`config.mk`:
```
export PLATFORM = ihp-sg13g2
export DESIGN_NAME = fifo_flush_sync_param
export DESIGN_NICKNAME = d
export VERILOG_FILES = /design/src/rtl/fifo_pkg.sv /design/src/rtl/fifo_mem.sv /design/src/rtl/fifo_flush_sync_param.sv
export SDC_FILE = /design/constraint.sdc
export NUM_CORES = 1
export LEC_CHECK = 0
export BUFFER_PORTS_ARGS = -buffer_cell sg13g2_buf_2
export CORE_ASPECT_RATIO = 0.5
export CORE_MARGIN = 22
export CORE_UTILIZATION = 49
export CTS_CLUSTER_DIAMETER = 120
export DETAILED_ROUTE_END_ITERATION = 6
export PLACE_DENSITY = 0.8
export RECOVER_POWER = 100
export SLEW_MARGIN = 20
export SYNTH_ARGS = -nofsm -noshare
export SYNTH_HDL_FRONTEND = slang
export SYNTH_SLANG_ARGS = --single-unit
```
`constraint.sdc`:
```
create_clock -name clock -period 1.5 [get_ports clock]
set_input_delay 0.3 -clock clock [delete_from_list [all_inputs] [get_ports clock]]
set_output_delay 0.3 -clock clock [all_outputs]
set_load 0.005 [all_outputs]
```
`src/rtl/fifo_pkg.sv`:
```
// fifo_pkg: shared constants and sizing helpers for the flush-capable FIFO family.
//   clog2    - constant ceiling log2, usable in parameter and port declarations
//   cnt_w    - width of an occupancy counter able to hold 0..depth
//   MODE_*   - values for the OVERWRITE parameter
package fifo_pkg;

    localparam int MODE_DROP      = 0;
    localparam int MODE_OVERWRITE = 1;

    function automatic int clog2(input int value);
        int r = 0;
        for (int v = value - 1; v > 0; v = v >> 1) r++;
        return r;
    endfunction

    function automatic int cnt_w(input int depth);
        return clog2(depth) + 1;
    endfunction

endpackage

```
`src/rtl/fifo_mem.sv`:
```
// fifo_mem: DATA_W x DEPTH storage with a synchronous write port and a registered read port.
//   clock, reset  - rising-edge clock, async active-low reset (clears only the read register)
//   we/waddr/wdata - write port, stored at the clock edge when we=1
//   re/raddr/rdata - read port, rdata loads mem[raddr] when re=1 and holds otherwise
module fifo_mem
    import fifo_pkg::*;
#(
    parameter int DATA_W = 8,
    parameter int DEPTH  = 8,
    parameter int ADDR_W = clog2(DEPTH)
) (
    input  logic              clock,
    input  logic              reset,
    input  logic              we,
    input  logic [ADDR_W-1:0] waddr,
    input  logic [DATA_W-1:0] wdata,
    input  logic              re,
    input  logic [ADDR_W-1:0] raddr,
    output logic [DATA_W-1:0] rdata
);

    logic [DATA_W-1:0] mem [DEPTH];

    // Storage is never reset so it can map onto plain RAM.
    always_ff @(posedge clock) begin
        if (we) mem[waddr] <= wdata;
    end

    // A read and a write to the same address at one edge returns the old word,
    // which is what lets a full FIFO read and write together.
    always_ff @(posedge clock or negedge reset) begin
        if (!reset) rdata <= '0;
        else if (re) rdata <= mem[raddr];
    end

endmodule

```
`src/rtl/fifo_flush_sync_param.sv`:
```
// fifo_flush_sync_param: single-clock FIFO with one-cycle synchronous flush, occupancy
// count, almost-full/almost-empty thresholds, sticky overflow/underflow and an optional
// overwrite-oldest mode.
//   clock, reset        - rising-edge clock, async active-low reset
//   fifo_wr_valid_i/data - write request and data
//   fifo_rd_valid_i     - read request; data appears one cycle later
//   fifo_flush_i        - empties the FIFO at the next edge, overrides everything but reset
//   fifo_rd_data_o      - registered read data, held between reads
//   fifo_rd_valid_o     - pulses for the cycle in which fifo_rd_data_o was updated
//   fifo_empty_o/full_o/almost_full_o/almost_empty_o/count_o - decodes of occupancy
//   fifo_ovf_o/udf_o    - sticky error flags, cleared by reset or flush
module fifo_flush_sync_param
    import fifo_pkg::*;
#(
    parameter int DATA_W    = 8,
    parameter int DEPTH     = 8,
    parameter int AF_LVL    = DEPTH - 2,
    parameter int AE_LVL    = 1,
    parameter int OVERWRITE = MODE_DROP
) (
    input  logic                      clock,
    input  logic                      reset,
    input  logic                      fifo_wr_valid_i,
    input  logic [DATA_W-1:0]         fifo_wr_data_i,
    input  logic                      fifo_rd_valid_i,
    input  logic                      fifo_flush_i,
    output logic [DATA_W-1:0]         fifo_rd_data_o,
    output logic                      fifo_rd_valid_o,
    output logic                      fifo_empty_o,
    output logic                      fifo_full_o,
    output logic                      fifo_almost_full_o,
    output logic                      fifo_almost_empty_o,
    output logic [cnt_w(DEPTH)-1:0]   fifo_count_o,
    output logic                      fifo_ovf_o,
    output logic                      fifo_udf_o
);

    localparam int ADDR_W = clog2(DEPTH);
    localparam int CW     = cnt_w(DEPTH);
    localparam bit OW     = (OVERWRITE == MODE_OVERWRITE);

    logic [ADDR_W-1:0] wptr, rptr;
    logic [CW-1:0]     count;
    logic              rd_valid, ovf, udf;
    logic              empty, full;
    logic              rd_acc, wr_acc, drop_oldest, cnt_inc, cnt_dec;

    assign empty = (count == '0);
    assign full  = (count == CW'(DEPTH));

    always_comb begin
        rd_acc      = fifo_rd_valid_i && !empty && !fifo_flush_i;
        wr_acc      = fifo_wr_valid_i && !fifo_flush_i && (!full || rd_acc || OW);
        // Only reachable in overwrite mode: the new word replaces the oldest one.
        drop_oldest = wr_acc && full && !rd_acc;
        cnt_inc     = wr_acc && !rd_acc && !full;
        cnt_dec     = rd_acc && !wr_acc;
    end

    always_ff @(posedge clock or negedge reset) begin
        if (!reset) begin
            wptr     <= '0;
            rptr     <= '0;
            count    <= '0;
            rd_valid <= 1'b0;
            ovf      <= 1'b0;
            udf      <= 1'b0;
        end else if (fifo_flush_i) begin
            wptr     <= '0;
            rptr     <= '0;
            count    <= '0;
            rd_valid <= 1'b0;
            ovf      <= 1'b0;
            udf      <= 1'b0;
        end else begin
            rd_valid <= rd_acc;
            if (wr_acc) wptr <= wptr + ADDR_W'(1);
            if (rd_acc || drop_oldest) rptr <= rptr + ADDR_W'(1);
            if (cnt_inc) count <= count + CW'(1);
            else if (cnt_dec) count <= count - CW'(1);
            // A write while full is an overflow unless a read made room this cycle,
            // even when overwrite mode keeps the new word.
            if (fifo_wr_valid_i && full && !rd_acc) ovf <= 1'b1;
            if (fifo_rd_valid_i && empty) udf <= 1'b1;
        end
    end

    fifo_mem #(
        .DATA_W (DATA_W),
        .DEPTH  (DEPTH),
        .ADDR_W (ADDR_W)
    ) u_mem (
        .clock  (clock),
        .reset  (reset),
        .we     (wr_acc),
        .waddr  (wptr),
        .wdata  (fifo_wr_data_i),
        .re     (rd_acc),
        .raddr  (rptr),
        .rdata  (fifo_rd_data_o)
    );

    assign fifo_rd_valid_o     = rd_valid;
    assign fifo_empty_o        = empty;
    assign fifo_full_o         = full;
    assign fifo_almost_full_o  = (count >= CW'(AF_LVL));
    assign fifo_almost_empty_o = (count <= CW'(AE_LVL));
    assign fifo_count_o        = count;
    assign fifo_ovf_o          = ovf;
    assign fifo_udf_o          = udf;

endmodule
```
After elaboration in Yosys (flattened, before gate mapping)
Memories as Yosys holds them, arrays and structs flattened. A register that Yosys moved wholly into a read port is not among the register bits.
Index checks and enable logic that the tools add are counted.
{"block": "totals", "regBits": 13, "mem_bits_rw": 64, "in_bits": 13, "wordCells": 54, "memories": 1}
{"name": "u_mem.mem", "depth": 8, "width": 8, "read_ports": 1, "rd_clocked_by_memory_dff": 1, "wr": 1, "line_no": "fifo_mem.sv:22", "text": "logic [DATA_W-1:0] mem [DEPTH];"}
{"block": "op_classes", "add_sub_neg": 4, "magnitude_cmp": 2, "eq_ne": 1, "mux": 14, "n_reduce_logical": 26}
{"operator": "$logic_and A1 B1 Y1", "count": 12}
{"operator": "$mux W3", "count": 4}
{"operator": "$mux W4", "count": 3}
{"operator": "$reduce_bool A2 Y1", "count": 4}
{"operator": "$mux W1", "count": 7}
{"operator": "$add A3 B1 Y3 const B", "count": 2}
{"operator": "$logic_not A1 Y1", "count": 6}
{"operator": "$add A4 B1 Y4 const B", "count": 1}
{"operator": "$eq A4 B4 Y1 const B", "count": 1}
{"operator": "$ge A4 B3 Y1 const B", "count": 1}
{"operator": "$le A4 B1 Y1 const B", "count": 1}
{"operator": "$logic_not A4 Y1", "count": 1}
{"operator": "$sub A4 B1 Y4 const B", "count": 1}
{"operator": "$reduce_bool A3 Y1", "count": 1}
{"operator": "$logic_or A1 B1 Y1", "count": 2}

Longest topological paths before layout
Gate-level depths: netlist of run 1.
{"block": "logic_depth", "depth_word": 11, "mapped_depth": 5}

Hierarchy
From an unflattened synthesis of run 1, not the netlist that was laid out.
{"block": "unflattened", "hier_cells": 298, "hier_area_um2": 7557.0}
{"mod": "fifo_mem", "n_inst": 1, "cells_each": 209, "area_per_inst_um2": 6123.6}
{"mod": "fifo_flush_sync_param", "n_inst": 1, "cells_each": 89, "area_per_inst_um2": 1433.4}

Worst setup path before layout of run 1
Ideal clock, no wire load.
{"block": "synth_path", "path_type": "in2reg", "startpoint": "input fifo_rd_valid_i", "endpoint": "memory u_mem.mem[1][0]", "arrival_ns": 1.089, "t_required_ns": 1.378, "slack_ns": 0.290, "path_stages": 5, "path_buffers": 2, "path_cell_list": "buf_8 -> nor4_2 -> or4_1 -> buf_8 -> mux2_1"}
{"block": "synth_between", "elab_chain_cells": 6}
{"item": "start, declared", "line_no": "fifo_flush_sync_param.sv:25", "text": "input logic fifo_rd_valid_i,"}
{"item": "$logic_and A1 B1 Y1 (2 in a row)", "line_no": "fifo_flush_sync_param.sv:52", "text": "rd_acc = fifo_rd_valid_i && !empty && !fifo_flush_i;"}
{"item": "$logic_or A1 B1 Y1", "line_no": "fifo_flush_sync_param.sv:53", "text": "wr_acc = fifo_wr_valid_i && !fifo_flush_i && (!full || rd_acc || OW);"}
{"item": "$logic_and A1 B1 Y1", "line_no": "fifo_flush_sync_param.sv:53"}
{"item": "$mux W1", "line_no": "fifo_mem.sv:26", "text": "if (we) mem[waddr] <= wdata;"}
{"item": "$mux W1 (implied by the code)", "line_no": "fifo_mem.sv:26"}
{"item": "end, declared", "line_no": "fifo_mem.sv:22"}
No other way between the ends.

Worst setup path in the final report of run 1
{"block": "layout_path", "startpoint": "register count[3] (netlist: fifo_count_o[3])", "endpoint": "output fifo_empty_o"}
{"block": "layout_between", "elab_chain_cells": 1}
{"item": "start, declared", "line_no": "fifo_flush_sync_param.sv:43", "text": "logic [CW-1:0] count;"}
{"item": "start signal, assigned", "line_no": "fifo_flush_sync_param.sv:79", "text": "if (cnt_inc) count <= count + CW'(1);"}
{"item": "start signal, assigned", "line_no": "fifo_flush_sync_param.sv:80", "text": "else if (cnt_dec) count <= count - CW'(1);"}
{"item": "$logic_not A4 Y1", "line_no": "fifo_flush_sync_param.sv:48", "text": "assign empty = (count == '0);"}
{"item": "end, declared", "line_no": "fifo_flush_sync_param.sv:29", "text": "output logic fifo_empty_o,"}
No other way between the ends.

==> results of run 1 <==
-- per-stage QoR --
stage | hold WS, ns | area (sq um) | worst slack [ns] | std cells | power (mW)
2_1_floorplan | 0.269 | 7870 | 0.290 | 354 | 4.06
3_3_place_gp | 0.275 | 8130 | 0.254 | 395 | 4.25
3_5_place_dp | 0.275 | 8130 | 0.204 | 395 | 4.28
5_1_grt | 0.236 | 8860 | 0.0429 | 423 | 6.77
6_report | 0.254 | 8860 | 0.131 | 423 | 6.56
4_1_cts | 0.230 | 8940 | 0.0917 | 423 | 6.63
-- layout by cell type (no fill, tap or decap), drive strengths merged --
cell type  instances
or2                3
a21oi              9
o21ai              5
a21o               2
nand3              5
mux4               8
and2               2
nor2               9
nand2              3
tiehi             64
mux2             106
or4                6
nor2b              3
inv               15
buf               75
nand3b             2
xor2               3
nor4               2
nor3               6
xnor2              1
dfrbpq            85
nand2b             4
nand4              1
or3                4
-- how the worst max path moves through the flow --
stage | startpoint | to | slack, ns | depth (start not counted)
3_3_place_gp | fifo_rd_valid_i | u_mem.mem[3][6]$_DFFE_PP_ | 0.25 | 6
5_1_grt | fifo_count_o[3]$_DFFE_PN0P_ | fifo_empty_o | 0.04 | 4
6_report | fifo_count_o[3]$_DFFE_PN0P_ | fifo_empty_o | 0.13 | 4
2_1_floorplan | fifo_rd_valid_i | u_mem.mem[1][0]$_DFFE_PP_ | 0.29 | 5
3_5_place_dp | fifo_count_o[2]$_DFFE_PN0P_ | u_mem.mem[7][3]$_DFFE_PP_ | 0.20 | 6
4_1_cts | fifo_count_o[3]$_DFFE_PN0P_ | fifo_empty_o | 0.09 | 4
-- cell type report --
class	instances	area, sq um	area share [%]
Clock inverter	11	59.9	0.676
Sequential cell	85	4160	47.0
Multi-Input combinational cell	184	2940	33.2
Timing Repair Buffer	58	455	5.14
Tie cell	64	464	5.24
Inverter	4	21.8	0.246
Clock buffer	17	749	8.46
-- cell families after synthesis --
group	count (synthesis)	share of synthesized area, %
buf+inv	21	3.43
xor+xnor	4	0.783
compound gates	16	2.06
simple gates	50	7.42
other cells	1	0.0979
mux	114	30.1
flops	85	56.2
-- worst reg2reg max path, stage by stage (launching register included) --
cell and delay, ns:
dfrbpq_1 0.19, buf_1 0.17, or4_2 0.18, and2_1 0.18, buf_1 0.27, mux2_1 0.22
-- layer usage --
layer   wire length [um]  share of wire (%)
Metal5                 0                  0
Metal4               200                1.6
Metal3              5560                 45
Metal2              6620                 53
-- registers in the layout, indices dropped and copies added, names as in the netlist --
name,cells
fifo_ovf_o,1
fifo_udf_o,1
wptr,3
u_mem.mem,64
fifo_count_o,4
rptr,3
fifo_rd_valid_o,1
u_mem.rdata,8
-- where the power goes --
group / internal, mW / switching, mW
Clock: 1.62 / 0.719
Combinational: 0.368 / 0.224
Sequential: 3.51 / 0.124
==> metrics.yaml, run 1 <==
layout:
  drive_above_1_share_pct: 8.98
  area_growth_pct: 19.5
  num-nets-final: 427
  final_core_util_pct: 61.3
  nFillCells: 687
  diodes: 0
cts:
  ctsHoldBuffers: 0
  cts_max_level: 4
  cts_setup_buffers: 0
  cts_tree: "built"
  cts_buffers: 17
  clk_latency_ns: 0.29
  ctsLongestPathBuffers: 2
  clk_pin_slew_ns: 0.03
  cts-root-buf: "buf_8"
  numClockSinks: 85
  post_cts_resized: 0
hold_path:
  hold_depth: 2
  worst_hold_path_type: "in2reg"
  min_from: "fifo_wr_data_i[5]"
  whs_endpoint: "u_mem.mem[7][5]$_DFFE_PP_"
worst_setup_path:
  r2r_end: "u_mem.rdata[3]$_DFFE_PN0P_"
  worst_setup_path_start_kind: "register"
  reg2reg_depth: 5
  path_buf_inv: 3
  arrival_ns: 1.07
  crit_top_cell: "buf_1"
  reg2reg_from: "fifo_count_o[3]$_DFFE_PN0P_"
  crit_path_top_delay_cell: "or4_2"
  max_stage_delay_ns: 0.29
  critPathRequiredTime_ns: 1.20
  cp_top_family: "buffers and inverters"
  crit_path_end_kind: "primary output"
  path_cells: "buf_1 -> or4_2 -> inv_1 -> buf_1"
  ff2ff_setup_slack_ns: 0.17
  critPathKind: "reg2out"
  crit_fanout: 8
die:
  tap_cells: 0
  std_cell_rows: 22
  dieArea_sq_mm: 0.0285
  start_util_pct: 51.3
  die_h_um: 131
  coreArea_sq_mm: 0.0144
  ios: 32
  die_w_um: 218
routing:
  finalWirelength_mm: 12.4
  vias_per_cell: 5.86
  wl_per_cell_um: 29.3
  drtIter0Drc: 138
  ant_nets: 0
  remaining_drc_errors: 0
  num_vias: 2478
  dr.pass1.iters: 4
global_routing:
  busiest_layer: "Metal2"
  globalRoutemetal2Util_pct: 15.1
  grt_use_metal4_pct: 0
  antenna_found_initial: 0
  grt_util_metal3_pct: 9.71
  grt.total_usage_pct: 6.04
  grt_first_pass_wirelength_mm: 19.3
  grt_max_degree: 17
  grt_overflow_total: 0
  grt_pass1_vias: 2721
sta:
  finClkSkew_ns: 0.00410
  min_period_over_period_pct: 91.3
  finalHoldViolations: 0
  finalCriticalPeriod_ns: 1.37
  slew_headroom_pct: 78.3
  fin_setup_tns_ns: 0
  setup_viol: 0
  fanout_violations: 1
  fmax_mhz: 730
  tightest_slew_ns: 0.544
  grt_setup_unrepaired: "false"
  slew_violations: 0
pwr:
  worst_ir_drop_vdd_mv: 6.51
  p_leak_nw: 413
  p_per_area_mw_per_mm2: 741
synth:
  synth_seq_cells: 85
  synthDistinctLibCells: 30
  yosysWarnings: 1
  synthesis.area_sq_mm: 0.00741
  ys_top_cells_by_count: "mux2_1 (106), dfrbpq_1 (85), a21oi_1 (9), nor2_1 (9), mux4_1 (8)"
  ys.flop_type: "dfrbpq_1"
  avgSynthCellArea_sq_um: 25.5
  synth_largest_area_cell: "dfrbpq_1"
  syn_inst: 291
  yosysMostFrequentCell: "mux2_1"
  synth_top_area_share_pct: 56.2
  synthTopCellsByArea: "dfrbpq_1 (56%), mux2_1 (26%), mux4_1 (4.1%), buf_8 (1.6%), a21oi_1 (1.1%)"
  yosysSeqAreaShare_pct: 56.2
flow_run:
  drv_cap: 0
placed_design:
  place.gp.congestion: 0.499
  hpwlAfterDp_mm: 8.87
  port_buffers: 31
run_status:
  status: "complete, but fails checks"
  violations: "max-fanout violations"
Power figures use the tool's default switching activity.
==> run 2, diff against run 1 <==
--- a/config.mk
+++ b/config.mk
@@ -10,5 +10,4 @@
 export CORE_MARGIN = 22
 export CORE_UTILIZATION = 49
-export CTS_CLUSTER_DIAMETER = 120
 export DETAILED_ROUTE_END_ITERATION = 6
 export PLACE_DENSITY = 0.8
==> constraint.sdc (replaced) <==
create_clock -name clock -period 1.5 [get_ports clock]
set_input_delay 0.15 -clock clock [delete_from_list [all_inputs] [get_ports clock]]
set_output_delay 0.15 -clock clock [all_outputs]
set_load 0.005 [all_outputs]
==> run 2 against run 1 <==
Effect of this change:
- first-iteration DRC count decreased by 22%
- the run still ends with max-fanout violations unresolved
- clock power about the same
- maximum frequency increased by 1.4%
- setup slack improved by 0.019 ns
- largest power group unchanged
- critical path type is now reg2reg
- global-route usage increased by 0.074 points
==> metrics.yaml, run 2 (synthesized netlist as in run 1, its figures left out) <==
run_status:
  status: "complete, but fails checks"
  violations: "max-fanout violations"
sta:
  min_period_over_period_pct: 90.0
  fin_ws_ns: 0.150
  finalCriticalPeriod_ns: 1.35
  fin_setup_tns_ns: 0
  grt_setup_unrepaired: "false"
  tightest_slew_ns: 0.518
  fmax_mhz: 741
  slew_violations: 0
  fanout_violations: 1
  setup_viol: 0
  finalHoldViolations: 0
  slew_headroom_pct: 79.3
  finClkSkew_ns: 0.0121
routing:
  dr.pass1.iters: 4
  num_vias: 2545
  drtIter0Drc: 108
  wl_per_cell_um: 29.5
  remaining_drc_errors: 0
  finalWirelength_mm: 12.7
  vias_per_cell: 5.93
  ant_nets: 0
placed_design:
  port_buffers: 31
  place_ws_ns: 0.0735
  place.gp.congestion: 0.500
  hpwlAfterDp_mm: 9.02
  placed_cell_area_sq_mm: 0.00817
pwr:
  intPower_mw: 5.50
  clkPwrFrac_pct: 35.6
  worst_ir_drop_vdd_mv: 6.04
  power_frac_comb_pct: 9.2
  total_power_mw: 6.58
  p_sw_mw: 1.07
  switching_share_pct: 16.3
  pwr-share-seq_pct: 55.3
  p_leak_nw: 411
  p_per_area_mw_per_mm2: 738
cts:
  ctsLongestPathBuffers: 2
  clk_pin_slew_ns: 0.03
  ctsHoldBuffers: 0
  numClockSinks: 85
  cts_tree: "built"
  cts_buffers: 17
  cts-root-buf: "buf_8"
  clk_latency_ns: 0.30
  post_cts_resized: 0
  cts_max_level: 4
layout:
  final_common_cell: "mux2_1"
  num-nets-final: 433
  final_core_util_pct: 61.7
  drive_above_1_share_pct: 9.09
  nFillCells: 672
  regMostFlops: "u_mem.mem"
  final_cell_area_sq_mm: 0.00891
  area_growth_pct: 20.2
  final_cell_mix: "mux2_1 (106), dfrbpq_1 (85), tiehi (64)"
  diodes: 0
  largest_register_ffs: 64
global_routing:
  grt_first_pass_wirelength_mm: 19.7
  antenna_found_initial: 0
  grt.total_usage_pct: 6.11
  grt_max_degree: 17
  grt_pass1_vias: 2834
  grt_overflow_total: 0
die:
  die_w_um: 218
  die_h_um: 131
  ios: 32
  tap_cells: 0
  dieArea_sq_mm: 0.0285
  coreArea_sq_mm: 0.0144
  start_util_pct: 51.3
  std_cell_rows: 22
worst_setup_path:
  crit_fanout: 8
  crit_path_end_kind: "register"
  startpoint: "fifo_count_o[2]$_DFFE_PN0P_"
  arrival_ns: 1.52
  critPathKind: "reg2reg"
  critPathRequiredTime_ns: 1.67
  worst_setup_path_start_kind: "register"
  reg2reg_from: "fifo_count_o[2]$_DFFE_PN0P_"
hold_path:
  min_from: "fifo_flush_i"
  worst_hold_path_type: "in2reg"
flow_run:
  drv_cap: 0
run 2: changes by cell type in the layout (fill, tap and decap cells not counted):
cell / change
nor4_1: +1
buf_2: +1
buf_8: +1
nor4_2: -1
buf_1: +4
run 2: what timing repair did:
action | CTS | global route
hold endpoints to repair | 0 | 0
setup endpoints to repair | 0 | 7
setup buffers | 0 | 3
run 2: per-stage QoR:
stage	instances	hold WS, ns
2_1_floorplan	354	0.247
3_3_place_gp	398	0.274
3_5_place_dp	398	0.279
4_1_cts	426	0.0363
5_1_grt	429	0.0346
6_report	429	0.0358
run 2: final cells by class:
| type | instances | area [sq um] | share of cell area (%) |
|---|---|---|---|
| Tie cell | 64 | 464 | 5.21 |
| Sequential cell | 85 | 4160 | 46.7 |
| Timing Repair Buffer | 64 | 517 | 5.80 |
| Multi-Input combinational cell | 184 | 2930 | 32.9 |
| Clock buffer | 17 | 749 | 8.41 |
| Inverter | 4 | 21.8 | 0.244 |
| Clock inverter | 11 | 59.9 | 0.672 |
run 2: layer usage:
| metal | track usage, % | routed length, um | share of wire (%) | vias to the layer above |
|---|---|---|---|---|
| Metal4 | 0 | 175 | 1.4 | 0 |
| Metal1 | - | - | - | 1337 |
| Metal2 | 14.5 | 6610 | 52 | 1173 |
| Metal3 | 10.4 | 5870 | 46 | 35 |
| Metal5 | 0 | 0 | 0 | - |
run 2: power by group through the flow:
stage	clock network, mW	logic (mW)	registers, mW
6_report	2.34	0.604	3.63
5_1_grt	2.45	0.663	3.66
4_1_cts	2.37	0.636	3.64
3_5_place_dp	0	0.628	3.66
3_3_place_gp	0	0.610	3.65
2_1_floorplan	0	0.442	3.61
run 2: worst paths after layout:
check                                                    to  slack, ns  depth (start not counted)
worst max-delay path              u_mem.mem[0][3]$_DFFE_PP_       0.15                          6
worst min register to register       fifo_udf_o$_DFFE_PN0P_       0.29                          2
max in group asynchronous       fifo_count_o[1]$_DFFE_PN0P_       0.92                          2
min in group asynchronous        u_mem.rdata[0]$_DFFE_PN0P_       0.27                          1
worst max register to register    u_mem.mem[0][3]$_DFFE_PP_       0.15                          6
worst min-delay path                    rptr[1]$_DFFE_PN0P_       0.04                          2
run 2: worst max-delay path, stage by stage (launching register included):
cell      delay (ns)
dfrbpq_1        0.24
nand2b_1        0.14
nor4_1          0.15
buf_2           0.14
or4_1           0.10
buf_1           0.23
mux2_1          0.22
==> run 3, diff against run 2 <==
--- a/config.mk
+++ b/config.mk
@@ -7,7 +7,7 @@
 export LEC_CHECK = 0
 export BUFFER_PORTS_ARGS = -buffer_cell sg13g2_buf_2
-export CORE_ASPECT_RATIO = 0.5
 export CORE_MARGIN = 22
 export CORE_UTILIZATION = 49
+export CTS_CLUSTER_SIZE = 8
 export DETAILED_ROUTE_END_ITERATION = 6
 export PLACE_DENSITY = 0.8
==> constraint.sdc (replaced) <==
create_clock -name clock -period 1.5 [get_ports clock]
set_input_delay 0.15 -clock clock [delete_from_list [all_inputs] [get_ports clock]]
set_output_delay 0.15 -clock clock [all_outputs]
set_load 0.05 [all_outputs]
==> run 3 against run 2 <==
Effect of this change:
- the run still ends with max-fanout violations unresolved
- first-iteration DRC count fell by 24%
- critical path depth unchanged
- critical path type unchanged
- critical endpoint is now u_mem.mem[3][6]$_DFFE_PP_
- highest routed layer unchanged
- sequential power hardly changed
- sequential cell count stayed put
- utilization down 4.4 points
==> metrics.yaml, run 3 (synthesized netlist as in run 1, its figures left out) <==
die:
  start_util_pct: 49.9
  ios: 32
  tap_cells: 0
  coreArea_sq_mm: 0.0149
  die_w_um: 167
  dieArea_sq_mm: 0.0279
  std_cell_rows: 32
  die_h_um: 167
worst_setup_path:
  reg2reg_depth: 6
  path_buf_inv: 2
  arrival_ns: 1.56
  critPathRequiredTime_ns: 1.72
  crit_fanout: 8
  cp_top_family: "buffers and inverters"
  crit_top_cell: "buf_1"
  path_cells: "nand2b_1 -> nor4_1 -> buf_1 -> nor3_2 -> buf_1 -> mux2_1"
  crit_path_end_kind: "register"
  max_stage_delay_ns: 0.30
  worst_setup_path_start_kind: "register"
  crit_path_top_delay_cell: "buf_1"
  critPathKind: "reg2reg"
  worstSetupPathDepth: 6
global_routing:
  grt_max_degree: 17
  grt.total_usage_pct: 5.96
  grt_overflow_total: 0
  grt_first_pass_wirelength_mm: 18.6
  antenna_found_initial: 0
  grt_pass1_vias: 2749
layout:
  drive_above_1_share_pct: 8.75
  area_growth_pct: 14.7
  final_common_cell: "mux2_1"
  final_cell_mix: "mux2_1 (106), dfrbpq_1 (85), tiehi (64)"
  largest_register_ffs: 64
  final_cells: 423
  diodes: 0
  nFillCells: 780
  regMostFlops: "u_mem.mem"
  num-nets-final: 427
sta:
  min_period_over_period_pct: 89.2
  setup_viol: 0
  fmax_mhz: 747
  finalCriticalPeriod_ns: 1.34
  tightest_slew_ns: 0.551
  finClkSkew_ns: 0.00424
  fin_setup_tns_ns: 0
  fin_hold_ws_ns: 0.0542
  slew_headroom_pct: 78.0
  fanout_violations: 1
  finalHoldViolations: 0
  fin_ws_ns: 0.161
  grt_setup_unrepaired: "false"
  slew_violations: 0
routing:
  remaining_drc_errors: 0
  ant_nets: 0
  drtIter0Drc: 82
  vias_per_cell: 5.88
  num_vias: 2487
  dr.pass1.iters: 4
  wl_per_cell_um: 27.6
  finalWirelength_mm: 11.7
cts:
  cts_buffers: 17
  clk_pin_slew_ns: 0.04
  cts-root-buf: "buf_4"
  numClockSinks: 85
  clk_latency_ns: 0.34
  ctsLongestPathBuffers: 2
  cts_max_level: 4
  cts_tree: "built"
placed_design:
  dp.cells: 394
  port_buffers: 31
  hpwlAfterDp_mm: 8.27
  place.gp.congestion: 0.491
  place_ws_ns: 0.189
run_status:
  violations: "max-fanout violations"
  status: "complete, but fails checks"
pwr:
  p_leak_nw: 443
  worst_ir_drop_vdd_mv: 9.64
  total_power_mw: 5.82
  p_per_area_mw_per_mm2: 685
flow_run:
  drv_cap: 0
hold_path:
  hold_depth: 2
  worst_hold_path_type: "in2reg"
## run 3: cell count changes in the layout (fill, tap and decap cells not counted), sizes merged
cell         change
dlygate4sd3      +1
buf              -7
## run 3: metal layers
layer	part of all wire [%]	vias up	GRT usage, %	wire length, um
Metal1	-	1326	-	-
Metal4	0.67	0	0	78
Metal5	0	-	0	0
Metal3	45	29	9.69	5240
Metal2	55	1132	14.7	6380
## run 3: area by class of cell
class | count | area (sq um) | share of cell area, %
Tie cell | 64 | 464 | 5.46
Timing Repair Buffer | 58 | 463 | 5.44
Multi-Input combinational cell | 184 | 2940 | 34.6
Sequential cell | 85 | 4160 | 49.0
Clock inverter | 11 | 59.9 | 0.704
Clock buffer | 17 | 392 | 4.61
Inverter | 4 | 21.8 | 0.256
## run 3: worst register-to-register path: stages, from the launching register on
cell and delay [ns]:
dfrbpq_1 0.25, nand2b_1 0.13, nor4_1 0.05, buf_1 0.14, nor3_2 0.12, buf_1 0.30
mux2_1 0.23
## run 3: path summary, 6_finish.rpt
check                                            start                    endpoint  slack, ns
setup / recovery           fifo_count_o[2]$_DFFE_PN0P_   u_mem.mem[3][6]$_DFFE_PP_       0.16
hold / removal                       fifo_wr_data_i[7]   u_mem.mem[0][7]$_DFFE_PP_       0.05
setup reg to reg           fifo_count_o[2]$_DFFE_PN0P_   u_mem.mem[3][6]$_DFFE_PP_       0.16
hold reg to reg                 fifo_udf_o$_DFFE_PN0P_      fifo_udf_o$_DFFE_PN0P_       0.28
max in group asynchronous                        reset  u_mem.rdata[3]$_DFFE_PN0P_       1.02
min in group asynchronous                        reset      fifo_ovf_o$_DFFE_PN0P_       0.12
## run 3: where the power goes
| part | internal [mW] | switching, mW |
|---|---|---|
| Combinational | 0.371 | 0.406 |
| Clock | 0.827 | 0.596 |
| Sequential | 3.50 | 0.119 |
## run 3: per-stage QoR
stage               util [%]  cell area (sq um)
global route            57.2               8500
detailed placement      54.7               8130
CTS                     57.8               8600
global placement        54.7               8130
floorplan                  -               7870
finish                  57.2               8500
## run 3: what timing repair did
action,in CTS,in global routing
setup buffers,0,0
endpoints found under the hold margin,1,0
hold buffers,1,0
resized for setup,0,0
